==> src/rtl/alu_issue_ctrl.sv <==
// alu_issue_ctrl: initiator side of the ALU port. Accepts one instruction per
// valid/ready handshake, issues it to a 1-cycle registered ALU, captures the
// result and holds a writeback/memory/branch response until it is consumed.
module alu_issue_ctrl #(
   parameter int unsigned XLEN  = 32,
   parameter int unsigned IMM_W = 14,
   parameter int unsigned RA_W  = 5
) (
   input  logic              clk,
   input  logic              reset,
   input  logic              instr_valid,
   output logic              instr_ready,
   input  logic [31:0]       instr,
   output logic [RA_W-1:0]   rf_raddr1,
   output logic [RA_W-1:0]   rf_raddr2,
   input  logic [XLEN-1:0]   rf_rdata1,
   input  logic [XLEN-1:0]   rf_rdata2,
   output logic [3:0]        alu_op,
   output logic [XLEN-1:0]   alu_rs1,
   output logic [XLEN-1:0]   alu_rs2,
   output logic [IMM_W-1:0]  alu_imm,
   output logic [RA_W-1:0]   alu_sa,
   output logic              alu_en,
   input  logic [XLEN-1:0]   alu_result,
   output logic              out_valid,
   input  logic              out_ready,
   output logic              wb_en,
   output logic [RA_W-1:0]   wb_rd,
   output logic [XLEN-1:0]   wb_data,
   output logic              mem_rd,
   output logic              mem_wr,
   output logic [XLEN-1:0]   mem_addr,
   output logic [XLEN-1:0]   mem_wdata,
   output logic              br_taken,
   output logic              illegal,
   output logic              busy
);

   localparam logic [3:0] OP_AND  = 4'b0000;
   localparam logic [3:0] OP_ADD  = 4'b0001;
   localparam logic [3:0] OP_SUB  = 4'b0010;
   localparam logic [3:0] OP_ANDI = 4'b0100;
   localparam logic [3:0] OP_ADDI = 4'b0101;
   localparam logic [3:0] OP_LW   = 4'b0110;
   localparam logic [3:0] OP_SW   = 4'b0111;
   localparam logic [3:0] OP_BEQ  = 4'b1000;
   localparam logic [3:0] OP_SLL  = 4'b1011;
   localparam logic [3:0] OP_SRL  = 4'b1100;
   localparam logic [3:0] OP_SLLV = 4'b1101;
   localparam logic [3:0] OP_SRLV = 4'b1110;

   typedef enum logic [1:0] {
      S_IDLE,
      S_ISSUE,
      S_WAIT,
      S_RESP
   } state_t;

   state_t            state;
   logic [31:4]       instr_q;
   logic [XLEN-1:0]   wdata_q;

   logic [3:0]        op_q;
   logic [RA_W-1:0]   rd_q;

   function automatic logic is_legal(input logic [3:0] op);
      case (op)
         4'b0011, 4'b1001, 4'b1010, 4'b1111: is_legal = 1'b0;
         default:                            is_legal = 1'b1;
      endcase
   endfunction

   function automatic logic writes_reg(input logic [3:0] op);
      case (op)
         OP_AND, OP_ADD, OP_SUB, OP_ANDI, OP_ADDI, OP_LW,
         OP_SLL, OP_SRL, OP_SLLV, OP_SRLV: writes_reg = 1'b1;
         default:                          writes_reg = 1'b0;
      endcase
   endfunction

   assign op_q        = instr_q[31:28];
   assign rd_q        = instr_q[27:23];
   assign rf_raddr1   = instr_q[22:18];
   // Stores read their data register through the second read port.
   assign rf_raddr2   = (op_q == OP_SW) ? rd_q : instr_q[17:13];
   assign alu_op      = (op_q == OP_BEQ) ? OP_SUB : op_q;
   assign alu_rs1     = rf_rdata1;
   assign alu_rs2     = rf_rdata2;
   assign alu_imm     = instr_q[4 +: IMM_W];
   assign alu_sa      = instr_q[12:8];
   assign instr_ready = (state == S_IDLE);
   assign busy        = (state != S_IDLE);

   // Issue FSM with registered ALU enable and held response outputs.
   always_ff @(posedge clk or posedge reset) begin
      if (reset) begin
         state     <= S_IDLE;
         instr_q   <= '0;
         wdata_q   <= '0;
         alu_en    <= 1'b0;
         out_valid <= 1'b0;
         wb_en     <= 1'b0;
         wb_rd     <= '0;
         wb_data   <= '0;
         mem_rd    <= 1'b0;
         mem_wr    <= 1'b0;
         mem_addr  <= '0;
         mem_wdata <= '0;
         br_taken  <= 1'b0;
         illegal   <= 1'b0;
      end else begin
         unique case (state)
            S_IDLE: begin
               if (instr_valid) begin
                  instr_q <= instr[31:4];
                  if (is_legal(instr[31:28])) begin
                     state  <= S_ISSUE;
                     alu_en <= 1'b1;
                  end else begin
                     // Illegal ops skip the ALU; only the illegal flag is raised.
                     state     <= S_RESP;
                     out_valid <= 1'b1;
                     illegal   <= 1'b1;
                  end
               end
            end
            S_ISSUE: begin
               alu_en  <= 1'b0;
               wdata_q <= rf_rdata2;
               state   <= S_WAIT;
            end
            S_WAIT: begin
               state     <= S_RESP;
               out_valid <= 1'b1;
               wb_en     <= writes_reg(op_q) && (rd_q != '0);
               wb_rd     <= rd_q;
               wb_data   <= alu_result;
               mem_rd    <= (op_q == OP_LW);
               mem_wr    <= (op_q == OP_SW);
               mem_addr  <= alu_result;
               mem_wdata <= (op_q == OP_SW) ? wdata_q : '0;
               br_taken  <= (op_q == OP_BEQ) && (alu_result == '0);
            end
            S_RESP: begin
               if (out_ready) begin
                  state     <= S_IDLE;
                  out_valid <= 1'b0;
                  wb_en     <= 1'b0;
                  wb_rd     <= '0;
                  wb_data   <= '0;
                  mem_rd    <= 1'b0;
                  mem_wr    <= 1'b0;
                  mem_addr  <= '0;
                  mem_wdata <= '0;
                  br_taken  <= 1'b0;
                  illegal   <= 1'b0;
               end
            end
         endcase
      end
   end

endmodule

==> config.mk <==
export PLATFORM = ihp-sg13g2
export DESIGN_NAME = alu_issue_ctrl
export DESIGN_NICKNAME = d
export VERILOG_FILES = /design/src/rtl/alu_issue_ctrl.sv
export SDC_FILE = /design/constraint.sdc
export NUM_CORES = 1
export LEC_CHECK = 0
export BUFFER_PORTS_ARGS = -buffer_cell sg13g2_buf_2
export CELL_PAD_IN_SITES_DETAIL_PLACEMENT = 2
export CELL_PAD_IN_SITES_GLOBAL_PLACEMENT = 2
export CORE_UTILIZATION = 32
export CTS_CLUSTER_SIZE = 8
export DETAILED_ROUTE_END_ITERATION = 10
export GPL_TIMING_DRIVEN = 0
export PLACE_DENSITY_LB_ADDON = 0.3
export SKIP_LAST_GASP = 1
export SYNTH_ARGS = -nofsm -noshare
export SYNTH_HDL_FRONTEND = slang
export SYNTH_SLANG_ARGS = --single-unit
==> constraint.sdc <==
create_clock -name clk -period 8.7 [get_ports clk]
set_clock_uncertainty 0.05 [all_clocks]
set_input_delay 1.74 -clock clk [delete_from_list [all_inputs] [get_ports clk]]
set_output_delay 1.74 -clock clk [all_outputs]
set_load 0.02 [all_outputs]
==> results of run 1 <==
placed cells by master (no fill, tap or decap):
cell and n:
a22oi_1 40, nor4_1 11, nor2_1 3, inv_2 3, buf_8 37, or2_1 1
and4_1 1, and2_1 34, nor3_1 1, dfrbpq_1 138, buf_1 178, buf_4 3
nand2_1 7, xnor2_1 2, mux2_1 65, buf_16 16, o21ai_1 7, inv_1 52
nand4_1 2, nand3_1 2, nor2b_1 5, buf_2 307, nand2_2 2, a21o_1 36
nor3_2 1
cell type report:
type	count	area [um^2]
Buffer	144	1141
Clock buffer	49	1504
Multi-Input combinational cell	220	2821
Inverter	45	250.4
Clock inverter	10	54.43
Timing Repair Buffer	348	3074
Fill cell	2175	17920
Sequential cell	138	6760
cell families after synthesis:
group,share of synthesized area [%]
flip-flops,61.62
multiplexers,10.75
AO/OA/AOI/OAI,8.701
XOR/XNOR,0.2646
buffers and inverters,12.68
AND/OR/NAND/NOR,5.986
path summary, 6_finish.rpt:
path | start | end | slack, ns | cells past startpoint
worst max-delay path | rf_rdata2[30] | alu_rs2[30] | 4.93 | 3
worst min-delay path | alu_en | alu_en | 0.25 | 2
worst max register to register | state[1] | instr_q[9] | 7.10 | 9
worst min register to register | alu_en | alu_en | 0.25 | 2
max in group asynchronous | reset | mem_addr[17] | 6.27 | 5
min in group asynchronous | reset | wdata_q[12] | 1.86 | 4
worst max-delay path, stage by stage:
cell	delay, ns
buf_2	0.06
buf_1	0.07
buf_2	0.11
flip-flops by register name, summed over array words and instances (netlist names), 2 cells and up:
register,flops
mem_addr,32
wb_rd,5
instr_q,28
mem_wdata,32
wdata_q,32
state,2
report_power, final:
group	switching, uW	internal, uW	total, uW
combinational	408	345	753
clock	236	548	785
sequential	103	1190	1290
layer usage:
metal	up-vias	share of wire (%)	global-route usage, %	routed length (um)
Metal1	2646	-	-	-
Metal2	2378	54	20.98	17450
Metal3	13	46	14.27	14830
Metal4	0	0.16	0	53
Metal5	-	0	0	0
through the flow:
stage | setup slack [ns] | power (uW) | area (um^2) | utilization (%)
floorplan | 4.346 | 1717 | 10970 | -
global placement | 3.264 | 2026 | 13710 | 40.90
detailed placement | 4.930 | 2063 | 14050 | 41.89
CTS | 4.924 | 2856 | 15610 | 46.54
global route | 4.910 | 2955 | 15610 | 46.54
finish | 4.928 | 2826 | 15610 | 46.54
==> summary.txt, run 1 <==
Run status
  – Outcome: finished, violations left
  – Failing checks: max-fanout violations

Critical path
  – Data required time at the worst endpoint: 6.91 ns
  – CP Class: input port to output pin
  – Setup crit end kind: output pin
  – CP startpoint kind: input port
  – CP arrival: 1.98 ns
  – Highest net fanout along the worst path: 2

Die
  – Starting Density: approximately 33%
  – Die Y: roughly 220 um
  – Tap cells: 0
  – Die area: 48480 um^2
  – CORE AREA: between 30000 and 40000 um^2
  – Rows: 48
  – Die X: approximately 220 um
  – Ports: 339

Yosys
  – Syn Inst Count: ~550
  – Syn_nets: around 680
  – Register area share after synthesis: around three fifths
  – Synth top area cells: dfrbpq_1 62%, mux2_1 11%, buf_1 8.7%
  – Top_reg_cell synth: dfrbpq_1
  – Yosys warns: 1
  – Most frequent cells after synthesis: 138 x dfrbpq_1, 132 x buf_1, 65 x mux2_1, 42 x inv_1, 40 x a22oi_1
  – Synthesized area per cell: around 20 um^2
  – Netlist Area Pre-Place: ~11000 um^2
  – Post-synth top area cell: dfrbpq_1
  – Yosys top cell area share: 61.62%
  – Synthesized flop and latch total: about 140
  – Count leader, synth: dfrbpq_1
  – Synth unique cells: 24

Timing
  – Setup TNS: 0 ns
  – RSZ-0062 raised after global routing: no
  – Hold slack: between 0.2 and 0.25 ns
  – Final Hold Fails: 0
  – Worst Tran Pin Value: ~0.37 ns
  – Max Slew Vio Count: 0
  – Max-fanout violation count: 1
  – Final Cycle Share: between 40 and 50%
  – Slew headroom: between 80% and 90%
  – Fmax: approximately 270 MHz
  – Final-report setup violation count: 0
  – Crit path time final: 3.772 ns

Placed design
  – Routability congestion estimate: between 0.5 and 0.6
  – DP Wirelength: 26370 um
  – Port bufs: ~300
  – Inst Count DP: ~900

CTS
  – # resized after CTS: 0
  – Root Buffer Master: buf_8
  – CTS buffer count: roughly 50
  – Clk slew on worst S/H paths: approximately 0.02 ns
  – Setup Buffers After CTS: 0
  – H-tree depth: 5
  – Hold-fix buffers, CTS: 0
  – Clk buf depth: 3
  – TritonCTS clock tree: done
  – CTS Sinks: ~140
  – Skew-Pair Late Insertion Delay: between 0.3 and 0.4 ns

Layout
  – Area Growth Syn to Fin: 42.21%
  – Non-Filler Instances: 954
  – Antenna Cells: 0
  – Share of layout cells above drive strength 1: 38.68%
  – Nets: between 1000 and 1500

Min path
  – Hold Crit Class: register to register

GRT
  – First-pass GRT wire length: 46710 um
  – Grt total ovfl: 0
  – Initial antenna violation count: 0
  – Vias in the first global route: slightly below 6000
  – Global-route usage over all layers: between 8 and 9%
  – Largest net degree at the start of global routing: 17

Detailed routing
  – First-pass DRT Iterations: 4
  – Via count: around 5000
  – DR WL/cell: about 34 um
  – Via-to-Cell Ratio: around 5.3
  – DRC Markers: 0
  – Post-DRT Antenna Nets: 0
  – First-iteration detailed-routing DRC count: 143
  – Final WL: 32330 um

Power and ir drop
  – Leakage: between 1 and 1.5 uW
  – Pwr/cell area: 181.1 nW/um^2
  – Maximum VDD drop: 1.929 mV

Flow run
  – Max Cap Viol: 0
No activity file was read; power rests on OpenSTA's default activity.
==> run 2, diff against run 1 <==
--- a/config.mk
+++ b/config.mk
@@ -8,7 +8,7 @@
 export BUFFER_PORTS_ARGS = -buffer_cell sg13g2_buf_2
 export CELL_PAD_IN_SITES_DETAIL_PLACEMENT = 2
 export CELL_PAD_IN_SITES_GLOBAL_PLACEMENT = 2
-export CORE_UTILIZATION = 32
+export CORE_UTILIZATION = 27
 export CTS_CLUSTER_SIZE = 8
 export DETAILED_ROUTE_END_ITERATION = 10
 export GPL_TIMING_DRIVEN = 0
==> constraint.sdc (replaced) <==
create_clock -name clk -period 3.2 [get_ports clk]
set_clock_uncertainty 0.05 [all_clocks]
set_input_delay 0.64 -clock clk [delete_from_list [all_inputs] [get_ports clk]]
set_output_delay 0.64 -clock clk [all_outputs]
set_load 0.02 [all_outputs]
==> run 2 against run 1 <==
The flow still finishes with violations (max-fanout violations). Die area is 15% higher. Clock-buffer cell count stayed put. Global-route usage is 1.1 points lower. Core utilization is 7.1 points lower. Highest routed layer unchanged.
==> summary.txt, run 2 (same netlist as run 1, synthesis figures left out) <==
Die
  – Die Y: 236.6 um (+7.5%)
  – Ports: 339 (unchanged)
  – CORE AREA: 39530 um^2 (+18%)
  – Starting Density: 27.76% (-5.0 points)
  – Die area: 55980 um^2 (+15%)
  – Rows: 52 (+8.3%)
  – Tap cells: 0 (unchanged)
  – Die X: 236.6 um (+7.5%)

Power and ir drop
  – Maximum VDD drop: 8.657 mV (+350%)
  – Leakage: 1.583 uW (+31%)
  – Comb pwr share: 26.6% (about the same)
  – Net Sw Power: 2012 uW (+170%)
  – Clock share of power: 27.8% (about the same)
  – Sw frac: 26.25% (-0.17 points)
  – Pwr/cell area: 491.3 nW/um^2 (+170%)
  – Seq pwr share: 45.6% (about the same)
  – Cell internal pwr: 5651 uW (+170%)

Layout
  – Top Registers: mem_addr (32), mem_wdata (32), wdata_q (32)
  – Register area: 6760 um^2 (unchanged)
  – Area Growth Syn to Fin: 42.16% (about the same)
  – Post-route cell area: 15600 um^2 (about the same)
  – Most common cell after layout, fill and taps aside: buf_2
  – Most frequent cells in the layout: 307 x buf_2, 177 x buf_1, 138 x dfrbpq_1, 65 x mux2_1, 51 x inv_1
  – Share of layout cells above drive strength 1: 38.82% (+0.15 points)
  – Nets: 1077 (-0.093%)
  – Multi-input gate area: 2821 um^2 (unchanged)
  – Antenna Cells: 0 (unchanged)
  – # fillers: 2657 (+22%)

Timing
  – Crit path time final: 1.964 ns
  – Slew headroom: 85.58% (+0.36 points)
  – Worst Tran Pin Value: 0.3617 ns (-0.009051 ns)
  – Max-fanout violation count: 1 (unchanged)
  – Final-report setup violation count: 0 (unchanged)
  – Final Cycle Share: between 60% and 70%
  – Fmax: just over 500 MHz
  – Max Slew Vio Count: 0 (unchanged)
  – Final Hold Fails: 0 (unchanged)
  – RSZ-0062 raised after global routing: no
  – Setup TNS: 0 ns (unchanged)

CTS
  – H-tree depth: 5 (unchanged)
  – Root Buffer Master: buf_8
  – CTS buffer count: 49 (unchanged)
  – # resized after CTS: 0 (unchanged)
  – Clk slew on worst S/H paths: 0.03 ns (about the same)
  – Hold-fix buffers, CTS: 0 (unchanged)
  – TritonCTS clock tree: done
  – Setup Buffers After CTS: 0 (unchanged)
  – Skew-Pair Late Insertion Delay: 0.37 ns (about the same)
  – Clk buf depth: 3 (unchanged)
  – CTS Sinks: 138 (unchanged)

GRT
  – Vias in the first global route: 5840 (-0.10%)
  – Largest net degree at the start of global routing: 17 (unchanged)
  – Global-route usage over all layers: 7.517% (-1.1 points)
  – First-pass GRT wire length: 46940 um (+0.49%)
  – Grt total ovfl: 0 (unchanged)
  – Initial antenna violation count: 0 (unchanged)

Flow run
  – Max Cap Viol: 0 (unchanged)

Detailed routing
  – DR WL/cell: 34.34 um (+1.3%)
  – Via count: 4956 (-1.6%)
  – Post-DRT Antenna Nets: 0 (unchanged)
  – Via-to-Cell Ratio: 5.200 (-1.5%)
  – First-iteration detailed-routing DRC count: 159 (+11%)
  – First-pass DRT Iterations: 4 (unchanged)
  – Final WL: 32720 um (+1.2%)
  – DRC Markers: 0 (unchanged)

Critical path
  – CP Class: register to output pin
  – Setup crit end kind: output pin
  – CP arrival: 1.27 ns (-0.71 ns)
  – Data required time at the worst endpoint: 2.51 ns (-4.40 ns)
  – Highest net fanout along the worst path: 6 (+4)
  – CP startpoint kind: register

Placed design
  – Routability congestion estimate: 0.5439 (+0.24%)
  – Placed inst area: 14040 um^2 (about the same)
  – Port bufs: 302 (unchanged)
  – DP Wirelength: 26910 um (+2.1%)

Run status
  – Outcome: finished, violations left
  – Failing checks: max-fanout violations

Min path
  – Hold Crit Class: register to register
run 2: cell types whose count changed in the layout (fill, tap and decap cells not counted):
cell and change:
inv_2 +1, inv_1 -1, buf_1 -1
run 2: power groups by stage:
stage	clock [uW]	sequential (uW)	combinational, uW
6_report	2130	3500	2040
5_1_grt	2260	3560	2230
4_1_cts	2170	3510	2090
3_5_place_dp	0	3520	2090
3_3_place_gp	0	3520	1990
2_1_floorplan	0	3570	1090
run 2: worst paths after layout:
check                       startpoint             to  slack, ns  depth (start not counted)
max in group asynchronous        reset  mem_wdata[12]       1.71                          6
min reg2reg                   br_taken       br_taken       0.24                          2
max                        instr_q[30]   rf_raddr2[1]       1.24                          4
min                           br_taken       br_taken       0.24                          2
max reg2reg                   state[1]     instr_q[5]       1.59                          9
min in group asynchronous        reset    wdata_q[30]       0.64                          3
run 2: metal layers:
| metal | up-vias | routed length (um) | GRT usage (%) |
|---|---|---|---|
| Metal2 | 2307 | 17610 | 18.06 |
| Metal1 | 2641 | - | - |
| Metal3 | 8 | 15070 | 12.52 |
| Metal5 | - | 0 | 0 |
| Metal4 | 0 | 44 | 0 |
run 2: through the flow:
step	total power [uW]	hold WS (ns)	setup slack, ns	util, %	std cells
2_1_floorplan	4657	0.2413	1.098	-	547
3_3_place_gp	5511	0.2218	0.4327	34.69	849
3_5_place_dp	5611	0.2327	1.234	35.52	894
4_1_cts	7772	0.2414	1.212	39.46	953
5_1_grt	8057	0.2576	1.135	39.46	953
6_report	7665	0.2393	1.236	39.46	953
run 2: final cells by class:
type	count	area share, %
clock buffer	49	9.642
clock inverter	10	0.3489
sequential	138	43.34
timing repair buffer	347	19.66
inverter	45	1.617
multi-input combinational	220	18.09
buffer	144	7.316
run 2: critical path, stage by stage (launching register included):
cell and delay, ns:
dfrbpq_1 0.23, nand2_2 0.08, nor3_2 0.26, mux2_1 0.23, buf_2 0.11
==> run 3, diff against run 2 <==
--- a/config.mk
+++ b/config.mk
@@ -5,10 +5,11 @@
 export SDC_FILE = /design/constraint.sdc
 export NUM_CORES = 1
 export LEC_CHECK = 0
+export ABC_AREA = 1
 export BUFFER_PORTS_ARGS = -buffer_cell sg13g2_buf_2
 export CELL_PAD_IN_SITES_DETAIL_PLACEMENT = 2
 export CELL_PAD_IN_SITES_GLOBAL_PLACEMENT = 2
-export CORE_UTILIZATION = 27
+export CORE_UTILIZATION = 29
 export CTS_CLUSTER_SIZE = 8
 export DETAILED_ROUTE_END_ITERATION = 10
 export GPL_TIMING_DRIVEN = 0
==> constraint.sdc (replaced) <==
create_clock -name clk -period 1.9 [get_ports clk]
set_clock_uncertainty 0.05 [all_clocks]
set_input_delay 0.38 -clock clk [delete_from_list [all_inputs] [get_ports clk]]
set_output_delay 0.38 -clock clk [all_outputs]
set_load 0.02 [all_outputs]
==> run 3 against run 2 <==
The flow still finishes with violations (max-fanout violations). Synthesized cell count up 27%. First-iteration DRC count up 7.5%. Clock power up 69%. Worst setup slack worse by 1.1 ns. Global-route usage up 0.80 points. Design area up 3.5%. Routed wire length up 5.9%. Critical path type unchanged. Largest cell class unchanged. Largest power group unchanged.
==> summary.txt, run 3 <==
Yosys
  – Count leader, synth: dfrbpq_1
  – Synthesized flop and latch total: 138 (unchanged)
  – Register area share after synthesis: 58.99% (-2.6 points)
  – Yosys top cell area share: 58.99% (-2.6 points)
  – Largest family of logic cells by synthesized area: buffers and inverters
  – Syn Inst Count: 694 (+27%)
  – Yosys warns: 1 (unchanged)
  – Most frequent cells after synthesis: 138 x dfrbpq_1, 127 x nand2_1, 124 x buf_1, 112 x o21ai_1, 82 x inv_1
  – Syn_nets: 826 (+22%)
  – Top_reg_cell synth: dfrbpq_1
  – Netlist Area Pre-Place: 11460 um^2 (+4.4%)
  – Synthesized area per cell: 16.51 um^2 (-18%)
  – Simple-gate share of the synthesized area: 11.56% (+5.6 points)
  – Post-synthesis compound-gate area fraction: 9.785% (+1.1 points)
  – Xor/xnor share of the synthesized area: 0.3800% (+0.12 points)
  – Synth top area cells: dfrbpq_1 59%, o21ai_1 8.9%, nand2_1 8.0%
  – Synth unique cells: 25 (+4.2%)
  – Post-synth top area cell: dfrbpq_1
  – Mux cell area share after synthesis: 3.167% (-7.6 points)

Layout
  – Area Growth Syn to Fin: 40.83%
  – Most common cell after layout, fill and taps aside: buf_2
  – Post-route cell area: 16140 um^2 (+3.5%)
  – Non-Filler Instances: 1107 (+16%)
  – Most frequent cells in the layout: 310 x buf_2, 175 x buf_1, 138 x dfrbpq_1, 127 x nand2_1, 112 x o21ai_1
  – Share of layout cells above drive strength 1: 35.05% (-3.8 points)
  – Top Registers: mem_addr (32), mem_wdata (32), wdata_q (32)
  – Nets: 1231 (+14%)
  – Final core occ: 41.42% (+2.0 points)
  – Antenna Cells: 0 (unchanged)

Detailed routing
  – Final WL: 34660 um (+5.9%)
  – DR WL/cell: 31.31 um (-8.8%)
  – Post-DRT Antenna Nets: 0 (unchanged)
  – First-pass DRT Iterations: 4 (unchanged)
  – Routed wl Metal4: 175 um (+300%)
  – First-iteration detailed-routing DRC count: 171 (+7.5%)
  – Via-to-Cell Ratio: 5.053 (-2.8%)
  – Via count: 5594 (+13%)
  – DR WL Metal3: 16690 um (+11%)
  – DRC Markers: 0 (unchanged)
  – WL Metal2: 17790 um (+1.1%)

Run status
  – Failing checks: max-fanout violations
  – Outcome: finished, violations left

CTS
  – CTS Sinks: 138 (unchanged)
  – CTS buffer count: 49 (unchanged)
  – Skew-Pair Late Insertion Delay: 0.37 ns (about the same)
  – H-tree depth: 5 (unchanged)
  – Clk buf depth: 3 (unchanged)
  – # resized after CTS: 0 (unchanged)
  – Clk slew on worst S/H paths: 0.03 ns (about the same)
  – Setup Buffers After CTS: 0 (unchanged)
  – TritonCTS clock tree: done
  – Root Buffer Master: buf_8
  – Hold-fix buffers, CTS: 0 (unchanged)

Timing
  – Fmax: 579.3 MHz
  – Crit path time final: 1.726 ns
  – Final-report setup violation count: 0 (unchanged)
  – RSZ-0062 raised after global routing: no
  – Slew headroom: 86.05% (+0.48 points)
  – Post-route worst setup slack: 0.1737 ns (-1.062 ns)
  – Max Slew Vio Count: 0 (unchanged)
  – Final Hold Fails: 0 (unchanged)
  – Worst Tran Pin Value: 0.3497 ns (-0.01193 ns)
  – Final Cycle Share: 90.86%
  – Max-fanout violation count: 1 (unchanged)

Placed design
  – Setup WS pre-CTS: 0.09820 ns (-1.136 ns)
  – Inst Count DP: 1048 (+17%)
  – Routability congestion estimate: 0.6135 (+13%)
  – Port bufs: 302 (unchanged)
  – Placed inst area: 14580 um^2 (+3.8%)
  – DP Wirelength: 28540 um (+6.0%)

Min path
  – Hold Crit Class: input port to register

GRT
  – Global-route usage over all layers: 8.315% (+0.80 points)
  – First-pass GRT wire length: 50940 um (+8.5%)
  – Grt total ovfl: 0 (unchanged)
  – Vias in the first global route: 6561 (+12%)
  – Largest net degree at the start of global routing: 17 (unchanged)
  – Initial antenna violation count: 0 (unchanged)

Die
  – Die Y: 233.8 um (-1.2%)
  – Die X: 233.8 um (-1.2%)
  – Die area: 54660 um^2 (-2.4%)
  – CORE AREA: 38970 um^2 (-1.4%)
  – Tap cells: 0 (unchanged)
  – Rows: 52 (unchanged)
  – Starting Density: 29.41% (+1.7 points)
  – Ports: 339 (unchanged)

Critical path
  – CP startpoint kind: register
  – Data required time at the worst endpoint: 1.47 ns (-1.04 ns)
  – CP arrival: 1.30 ns (+0.03 ns)
  – Highest net fanout along the worst path: 8 (+2)
  – Setup crit end kind: output pin
  – CP Class: register to output pin

Power and ir drop
  – Maximum VDD drop: 22.32 mV (+160%)
  – Leakage: 1.514 uW (-4.4%)
  – Pwr/cell area: 856.2 nW/um^2 (+74%)

Flow run
  – Max Cap Viol: 0 (unchanged)
run 3: cell type report:
| cell class | instances | area, um^2 |
|---|---|---|
| inverter | 85 | 469.9 |
| clock inverter | 10 | 54.43 |
| fill | 2636 | 22830 |
| multi-input combinational | 320 | 2852 |
| clock buffer | 49 | 1504 |
| timing repair buffer | 354 | 3119 |
| sequential | 138 | 6760 |
| buffer | 151 | 1379 |
run 3: through the flow:
step	hold WS, ns	total power, uW	setup TNS [ns]
floorplan	0.2167	8438	0
global placement	0.2254	10090	-78.04
detailed placement	0.2309	10330	0
CTS	0.1071	13980	0
global route	0.1064	14550	0
finish	0.1304	13820	0
run 3: worst paths after layout:
kind                                     start           end  slack [ns]  depth (start not counted)
min in group asynchronous                reset   wdata_q[29]        0.49                          4
worst max-delay path               instr_q[28]  rf_raddr2[2]        0.17                          6
worst min register to register    mem_wdata[3]  mem_wdata[3]        0.24                          2
worst max register to register        state[0]   instr_q[16]        0.36                          8
worst min-delay path            alu_result[15]  mem_addr[15]        0.13                          3
max in group asynchronous                reset    instr_q[8]        0.55                          7
run 3: logic make-up after synthesis:
kind of cell	Yosys count
AO/OA/AOI/OAI	123
multiplexers	20
buffers and inverters	236
flip-flops	138
XOR/XNOR	3
AND/OR/NAND/NOR	174
run 3: critical path, stage by stage, from the launching register on:
cell,delay (ns)
dfrbpq_1,0.23
nand2_1,0.10
nand2b_1,0.13
buf_1,0.11
buf_2,0.12
o21ai_1,0.11
buf_2,0.13
run 3: power breakdown:
group          internal (uW)  switching (uW)  total [uW]
clock                   2510            1080        3590
sequential              5610             401        6010
combinational           1730            2490        4220
total                   9840            3970       13800
run 3: metal layers:
metal   track usage (%)  vias up  share of wire, %
Metal5                0        -                 0
Metal4                0        0              0.50
Metal3            14.42       16                48
Metal2            19.27     2590                51
Metal1                -     2988                 -
